`config.mk`:
```
export PLATFORM = asap7
export DESIGN_NAME = stream_mux
export DESIGN_NICKNAME = d
export VERILOG_FILES = /design/src/rtl/stream_mux.sv
export SDC_FILE = /design/constraint.sdc
export NUM_CORES = 1
export LEC_CHECK = 0
export BUFFER_PORTS_ARGS = -buffer_cell BUFx2_ASAP7_75t_R
export CELL_PAD_IN_SITES_DETAIL_PLACEMENT = 0
export CELL_PAD_IN_SITES_GLOBAL_PLACEMENT = 1
export CORE_ASPECT_RATIO = 0.5
export CORE_MARGIN = 1
export CORE_UTILIZATION = 34
export CORNER = TC
export CTS_CLUSTER_DIAMETER = 40
export DETAILED_ROUTE_END_ITERATION = 16
export HOLD_SLACK_MARGIN = 15.0
export PLACE_DENSITY = 0.88
export SLEW_MARGIN = 25
export SYNTH_ARGS = -nofsm -noshare
export SYNTH_HDL_FRONTEND = slang
export SYNTH_SLANG_ARGS = --single-unit
```
`constraint.sdc`:
```
# times in ps, capacitances in fF
create_clock -name clk -period 325 [get_ports clk]
set_input_delay 0 -clock clk [delete_from_list [all_inputs] [get_ports clk]]
set_output_delay 0 -clock clk [all_outputs]
set_load 2 [all_outputs]
```
`src/rtl/stream_mux.sv`:
```
// stream_mux: N-to-1 packet-aware stream mux; optional round-robin arbitration with STREAM_MUX_RR_EN.
// Latency: one cycle from input transfer to out_valid; sustains one word per cycle.
// Backpressure: only the granted channel sees in_ready, and only while the output register can accept.
module stream_mux #(
    parameter int NUM_CH = 4,
    parameter int DATA_W = 8,
    localparam int CH_W  = (NUM_CH > 1) ? $clog2(NUM_CH) : 1
) (
    input  logic                     clk,
    input  logic                     rst_n,
    input  logic [NUM_CH-1:0]        in_valid,
    input  logic [NUM_CH*DATA_W-1:0] in_data,
    input  logic [NUM_CH-1:0]        in_last,
    output logic [NUM_CH-1:0]        in_ready,
    input  logic [CH_W-1:0]          sel,
    output logic                     out_valid,
    output logic [DATA_W-1:0]        out_data,
    output logic                     out_last,
    output logic [CH_W-1:0]          out_ch,
    input  logic                     out_ready
);

    localparam logic [0:0] ST_ARB  = 1'b0;
    localparam logic [0:0] ST_LOCK = 1'b1;

    logic [0:0]        state_q, state_d;
    logic [CH_W-1:0]   lk_q, lk_d;
    logic              out_vld_q, out_vld_d;
    logic [DATA_W-1:0] out_dat_q, out_dat_d;
    logic              out_last_q, out_last_d;
    logic [CH_W-1:0]   out_ch_q, out_ch_d;

    logic [CH_W-1:0]   arb_g;
    logic              arb_vld;
    logic [CH_W-1:0]   grant;
    logic              grant_vld;
    logic              acc_ok;
    logic [DATA_W-1:0] g_dat;
    logic              g_last;
    logic              g_valid;
    logic              in_xfer;
    logic              out_xfer;

`ifdef STREAM_MUX_RR_EN
    logic [CH_W-1:0] ptr_q, ptr_d;
    int              dist;
    int              best;
    logic            unused_sel;

    assign unused_sel = ^sel;

    // Pick the valid channel closest after the pointer, wrapping around.
    always_comb begin
        arb_vld = 1'b0;
        arb_g   = '0;
        best    = NUM_CH;
        dist    = 0;
        for (int k = 0; k < NUM_CH; k++) begin
            dist = k - int'(ptr_q) - 1;
            if (dist < 0) begin
                dist = dist + NUM_CH;
            end
            if (in_valid[k] && (dist < best)) begin
                best    = dist;
                arb_g   = CH_W'(k);
                arb_vld = 1'b1;
            end
        end
    end

    always_comb begin
        ptr_d = ptr_q;
        if (in_xfer && g_last) begin
            ptr_d = grant;
        end
    end

    always_ff @(posedge clk) begin
        if (!rst_n) begin
            ptr_q <= CH_W'(NUM_CH - 1);
        end else begin
            ptr_q <= ptr_d;
        end
    end
`else
    always_comb begin
        arb_g   = sel;
        arb_vld = (int'(sel) < NUM_CH);
    end
`endif

    // An open packet pins the grant to its channel, so packets never interleave.
    always_comb begin
        grant_vld = 1'b0;
        grant     = '0;
        if (rst_n) begin
            if (state_q == ST_LOCK) begin
                grant_vld = 1'b1;
                grant     = lk_q;
            end else begin
                grant_vld = arb_vld;
                grant     = arb_g;
            end
        end
    end

    assign acc_ok = !out_vld_q || out_ready;

    always_comb begin
        in_ready = '0;
        g_dat    = '0;
        g_last   = 1'b0;
        g_valid  = 1'b0;
        for (int k = 0; k < NUM_CH; k++) begin
            if (grant == CH_W'(k)) begin
                in_ready[k] = grant_vld && acc_ok;
                g_dat       = in_data[k*DATA_W +: DATA_W];
                g_last      = in_last[k];
                g_valid     = in_valid[k];
            end
        end
    end

    assign in_xfer  = grant_vld && acc_ok && g_valid;
    assign out_xfer = out_vld_q && out_ready;

    always_comb begin
        out_vld_d  = out_vld_q;
        out_dat_d  = out_dat_q;
        out_last_d = out_last_q;
        out_ch_d   = out_ch_q;
        state_d    = state_q;
        lk_d       = lk_q;
        if (in_xfer) begin
            out_vld_d  = 1'b1;
            out_dat_d  = g_dat;
            out_last_d = g_last;
            out_ch_d   = grant;
            if (state_q == ST_ARB) begin
                if (!g_last) begin
                    state_d = ST_LOCK;
                    lk_d    = grant;
                end
            end else if (g_last) begin
                state_d = ST_ARB;
            end
        end else if (out_xfer) begin
            out_vld_d = 1'b0;
        end
    end

    always_ff @(posedge clk) begin
        if (!rst_n) begin
            out_vld_q  <= 1'b0;
            out_dat_q  <= '0;
            out_last_q <= 1'b0;
            out_ch_q   <= '0;
            state_q    <= ST_ARB;
            lk_q       <= '0;
        end else begin
            out_vld_q  <= out_vld_d;
            out_dat_q  <= out_dat_d;
            out_last_q <= out_last_d;
            out_ch_q   <= out_ch_d;
            state_q    <= state_d;
            lk_q       <= lk_d;
        end
    end

    assign out_valid = out_vld_q;
    assign out_data  = out_dat_q;
    assign out_last  = out_last_q;
    assign out_ch    = out_ch_q;

endmodule

```
==> impl_metrics.csv, run 1 <==
group,metric,value,unit
route,m2Wirelength,141,um
layout,fin_nets,257,
floorplan,dieArea,81.4,um^2
route,drc,0,
synthesis,yosys.area_share.simple,0.221,
synthesis,netlist_area,16.3,um^2
synthesis,yosys.area.top_type,"DFFHQNx1",
clock_tree,cts.sinks,15,
synthesis,synthXorXnorAreaFrac,0,
route,vias,1465,
synthesis,yosysMostFrequentCell,"INVx1",
pwr,power,0.170,mW
route,drt-pass1-iter-count,3,
synthesis,yosysSeqAreaShare,0.268,
floorplan,io_pins,61,
synthesis,syn_area_per_cell,0.113,um^2
timing,hold-worst-slack,21.2,ps
floorplan,start_util,0.364,
setup_path,cp_common_cell,"OAI21x1",
timing,fin_crit_sh,0.952,
setup_path,worst_path_max_delay_cell,"DFFHQNx1",
synthesis,synth_cell_type_count,24,
synthesis,synth_fp_nets,189,
route,ant_nets,0,
synthesis,ys_ff_latch,15,
route,routed.top_layer,"M5",
timing,rsz0062_at_grt,"no",
synthesis,synth_top_area_frac,0.268,
synthesis,synth_common_cells,"INVx1, OA211x2, NAND2x1",
timing,hold_violations,0,
setup_path,max_stage_delay,77,ps
layout,multiInputGateArea,9.52,um^2
global_route,grt_pass1_vias,1548,
route,dr_wl_m4,31,um
pwr,power_density,7720,mW/mm^2
layout,synthToLayoutAreaGrowth,34.6,%
layout,drive_gt1_frac,0.564,
min_path,min-delay-start,"rst_n",
floorplan,core,44.9,um^2
pwr,peakVddDrop,2170,uV
timing,slew-limit-headroom,0.778,
layout,seqCellArea,4.37,um^2
timing,finClkSkew,3.37,ps
global_route,grt_max_degree,21,
pwr,switchingPower,0.0562,mW
setup_path,cp_cell_sequence,"AND2x4 -> OAI21x1 -> AO221x2 -> AND3x1 -> BUFx3 -> OAI21x1 -> OA211x2",
min_path,hold_path.class,"primary input to flip-flop",
floorplan,die_x,11.8,um
pwr,internal_power,0.114,mW
clock_tree,h-tree-depth,1,
setup_path,reg2reg_setup_slack,16,ps
run,drv.max_cap_violation_count,0,
setup_path,cp-start-kind,"flip-flop",
global_route,gr-total-overflow,0,
route,wl_per_cell,1.56,um
setup_path,crit_path_max_fanout,17,
route,via_per_inst,5.98,
floorplan,placementRows,17,
clock_tree,insertion_delay,43,ps
pwr,power_frac_clock,0.174,
synthesis,synth_compound_area_frac,0.363,
clock_tree,cts_buffers,3,
layout,final_util,0.490,
setup_path,end_kind,"flip-flop",
timing,max_freq,3.23,GHz
route,wirelength,382,um
clock_tree,ctsResizeCount,0,
clock_tree,cts_tree,"done",
synthesis,synth-async-reset-ratio,0,
timing,worst_pin_slew,71.2,ps
clock_tree,clk_pin_slew,27,ps
synthesis,postSynthCellCount,144,
layout,fillers,274,
place,io_buffers,60,
place,post-dp-hpwl,308,um
setup_path,required,364,ps
timing,finalMaxSlewViolations,0,
pwr,swShare,0.331,
timing,setup-tns-final,0,ps
route,initialDrtViolationCount,54,
setup_path,criticalPathCategory,"flip-flop to flip-flop",
layout,num_antenna_cells,0,
synthesis,synth_comb_area_leader,"compound AO/OA/AOI/OAI gates",
pwr,p_comb_frac,0.430,
synthesis,ys.flop_type,"DFFHQNx1",
pwr,p_leak,18.3,nW
floorplan,die_h,6.90,um
synthesis,synth.area.top_cells,"DFFHQNx1, OA211x2, NAND2x1",
timing,setup-violations-final,0,
setup_path,rr_startpoint,"state_q$_SDFFE_PN0P_",
synthesis,yosys_warnings,1,
global_route,track_usage,0.0595,
outcome,status,"completed",
clock_tree,cts_buffer_depth,2,
pwr,p_seq_frac,0.396,
global_route,grt_pass1_wl,626,um
setup_path,startpoint,"state_q$_SDFFE_PN0P_",
place,globalplace.congestion,0.525,
timing,fin_crit,309,ps
route,wl_m3,164,um
clock_tree,cts_root_buf,"BUFx2",
setup_path,worstPathArrival,348,ps
synthesis,yosys.area_share.adder,0,
==> worst paths after layout <==
path | cells after the start | endpoint
max reg2reg | 7 | out_data[3]$_SDFFE_PN0P_
min | 4 | lk_q[0]$_SDFFE_PN0P_
max | 7 | out_data[3]$_SDFFE_PN0P_
min reg2reg | 1 | out_ch[0]$_SDFFE_PN0P_
==> worst max-delay path: cells and delay by family (launching register included) <==
kind                   cells  cell delay [ps]
AOI/OAI and AO/OA          4              124
DFF                        1               77
and+or+nand+nor            2               61
buffers and inverters      1               37
==> sequential cells by signal, summed over array words and instances (netlist names) <==
register and count:
out_valid 1, lk_q 2, out_data 8, out_last 1, out_ch 2, state_q 1
==> layer usage <==
layer  GRT usage  vias up
M4        0.0239       49
M3         0.109       83
M1             -      617
M2         0.118      716
M6             0        0
M7             0        -
M5        0.0439        0
==> timing repair <==
| action | in CTS | in global routing |
|---|---|---|
| hold buffers | 7 | 0 |
| hold endpoints to repair | 4 | 0 |
| setup buffers | 0 | 0 |
| setup endpoints to repair | 0 | 0 |
==> cells in the final DEF (no fill, tap or decap), drive strengths merged <==
cell type  Yosys  routed
BUF           10      77
INV           32      32
OA211         25      25
NAND2         18      18
DFFHQN        15      15
OAI21         11      11
AND2           7       7
OA21           5       5
AND3           5       5
NOR2           2       2
AO221          2       2
AO21           2       2
AOI22          2       2
OR4            2       2
OR2            1       1
AO22           1       1
NAND3          1       1
OA22           1       1
NOR3           1       1
OAI22          1       1
==> cells by family after synthesis <==
group                  Yosys count
DFF                             15
and+or+nand+nor                 37
AOI/OAI and AO/OA               50
buffers and inverters           42
==> power by group through the flow <==
stage	clock network, mW	registers, mW	logic, mW
after floorplan	0	0.0694	0.0534
after global placement	0	0.0697	0.0706
after detailed placement	0	0.0697	0.0711
after CTS	0.0300	0.0674	0.0734
after global routing	0.0318	0.0676	0.0768
final	0.0295	0.0673	0.0730
==> per-stage QoR <==
stage,setup WS [ps],instances,instance area (um^2)
after floorplan,34.4,144,16.3
after global placement,18.9,234,21.2
after detailed placement,14.0,234,21.2
after CTS,15.5,245,22.0
after global routing,4.14,245,22.0
final,15.7,245,22.0
==> final cells by class <==
| class | count | share of cell area |
|---|---|---|
| timing repair buffer | 73 | 0.246 |
| inverter | 32 | 0.0637 |
| clock buffer | 4 | 0.0133 |
| tap | 34 | 0.0451 |
| multi-input combinational | 87 | 0.433 |
| sequential | 15 | 0.199 |
Note: power is estimated with default switching activity, not from simulation.
==> run 2, diff against run 1 <==
--- a/config.mk
+++ b/config.mk
@@ -6,9 +6,10 @@
 export NUM_CORES = 1
 export LEC_CHECK = 0
 export BUFFER_PORTS_ARGS = -buffer_cell BUFx2_ASAP7_75t_R
+export CAP_MARGIN = 40
 export CELL_PAD_IN_SITES_DETAIL_PLACEMENT = 0
 export CELL_PAD_IN_SITES_GLOBAL_PLACEMENT = 1
-export CORE_ASPECT_RATIO = 0.5
+export CORE_ASPECT_RATIO = 0.7
 export CORE_MARGIN = 1
 export CORE_UTILIZATION = 34
 export CORNER = TC
==> run 2 against run 1 <==
Effect of this change:
- design area is 1.4% higher
- routed wire length up 2.9%
- non-clock buffer count shrank 2
- clock skew increased by 0.89 ps
- critical path type unchanged
- die area fell by 1.5%
- hold slack got worse by 1.5 ps
- largest cell class unchanged
- highest routed layer unchanged
- global-route usage grew 0.24 points
- first-iteration DRC count is 35% lower
==> impl_metrics.csv, run 2 (synthesized netlist as in run 1, its figures left out) <==
group,metric,value,unit
outcome,status,"completed",
route,initialDrtViolationCount,35,
pwr,internal_power,0.123,mW
floorplan,die_x,10.3,um
clock_tree,cts.sinks,15,
timing,rsz0062_at_grt,"no",
timing,slew-limit-headroom,0.772,
clock_tree,cts_buffer_depth,2,
setup_path,crit_path_max_fanout,37,
pwr,p_comb_frac,0.402,
route,wirelength,393,um
layout,multiInputGateArea,9.52,um^2
pwr,p_seq_frac,0.373,
timing,max_freq,3.24,GHz
layout,mostFrequentLayoutCells,"BUFx2, INVx1, OA211x2, NAND2x1, DFFHQNx1",
floorplan,die_h,7.80,um
route,drt-pass1-iter-count,3,
layout,synthToLayoutAreaGrowth,36.5,%
timing,setup-violations-final,0,
layout,num_antenna_cells,0,
route,ant_nets,0,
global_route,grt_pass1_vias,1447,
pwr,p_leak,18.5,nW
layout,seqCellArea,4.37,um^2
floorplan,io_pins,61,
setup_path,criticalPathCategory,"flip-flop to flip-flop",
clock_tree,ctsResizeCount,0,
place,io_buffers,60,
place,pre_cts_ws,17.8,ps
timing,finClkSkew,4.26,ps
clock_tree,cts_buffers,3,
floorplan,dieArea,80.2,um^2
timing,setup-tns-final,0,ps
global_route,track_usage,0.0619,
timing,fin_crit,309,ps
timing,timing.final.ws_setup,16.3,ps
timing,worst_pin_slew,73.1,ps
global_route,gr-total-overflow,0,
route,via_per_inst,5.88,
layout,mostFrequentLayoutCell,"BUFx2",
clock_tree,clk_pin_slew,30,ps
floorplan,core,46.5,um^2
clock_tree,insertion_delay,45,ps
layout,fin_nets,255,
clock_tree,h-tree-depth,1,
pwr,power,0.181,mW
layout,drive_gt1_frac,0.560,
clock_tree,cts_tree,"done",
layout,largest_register_ffs,8,
place,post-dp-hpwl,311,um
pwr,peakVddDrop,1810,uV
setup_path,required,368,ps
global_route,grt_max_degree,38,
min_path,hold_path.class,"primary input to flip-flop",
route,wl_per_cell,1.57,um
run,drv.max_cap_violation_count,0,
layout,fin_cells,251,
global_route,grt_pass1_wl,637,um
place,post-place-cells,240,
pwr,power_frac_clock,0.225,
floorplan,placementRows,21,
route,drc,0,
setup_path,cp-start-kind,"flip-flop",
setup_path,worstPathArrival,352,ps
pwr,switchingPower,0.0577,mW
floorplan,start_util,0.351,
timing,fin_crit_sh,0.950,
clock_tree,cts_root_buf,"BUFx2",
pwr,power_density,8120,mW/mm^2
place,globalplace.congestion,0.481,
setup_path,end_kind,"flip-flop",
timing,finalMaxSlewViolations,0,
pwr,swShare,0.319,
timing,hold-worst-slack,19.8,ps
timing,hold_violations,0,
route,vias,1477,
layout,fillers,265,
==> run 2: through the flow <==
stage / util / cell area [um^2]
4_1_cts: 0.479 / 22.3
6_report: 0.479 / 22.3
3_3_place_gp: 0.459 / 21.4
2_1_floorplan: - / 16.3
5_1_grt: 0.479 / 22.3
3_5_place_dp: 0.459 / 21.4
==> run 2: worst paths after layout <==
check	start	endpoint	slack, ps	cells after the start
min	in_last[3]	lk_q[0]$_SDFFE_PN0P_	20	5
min reg2reg	out_ch[0]$_SDFFE_PN0P_	out_ch[0]$_SDFFE_PN0P_	52	1
max reg2reg	state_q$_SDFFE_PN0P_	lk_q[1]$_SDFFE_PN0P_	16	7
max	state_q$_SDFFE_PN0P_	lk_q[1]$_SDFFE_PN0P_	16	7
==> run 2: cell type report <==
| cell class | count | area share |
|---|---|---|
| flip-flops and latches | 15 | 0.196 |
| inverters | 32 | 0.0628 |
| well taps | 42 | 0.0549 |
| multi-input cells | 87 | 0.427 |
| repair buffers | 71 | 0.240 |
| clock buffers | 4 | 0.0190 |
==> run 2: power groups by stage <==
stage          combinational, mW  sequential [mW]  clock [mW]
2_1_floorplan             0.0534           0.0694           0
3_3_place_gp              0.0709           0.0697           0
3_5_place_dp              0.0710           0.0699           0
4_1_cts                   0.0733           0.0675      0.0412
5_1_grt                   0.0764           0.0678      0.0439
6_report                  0.0728           0.0675      0.0407
==> run 2: metal layers <==
metal | up-vias | wire length [um] | global-route usage
M1 | 613 | - | -
M2 | 734 | 167 | 0.146
M3 | 96 | 160 | 0.106
M4 | 34 | 42 | 0.0341
M5 | 0 | 22 | 0.0171
M6 | 0 | 0 | 0
M7 | - | 0 | 0
==> run 2: timing repair <==
action | CTS | global route
hold buffers | 7 | 0
setup buffers | 0 | 0
hold endpoints to repair | 4 | 0
==> run 2: worst max-delay path, cell delays in order, from the launching register on <==
cell and delay (ps):
DFFHQNx1 78, NOR2x1 29, OAI21x1 20, BUFx6f 38
AND2x2 30, OA22x2 32, OR4x1 39, OA211x2 35
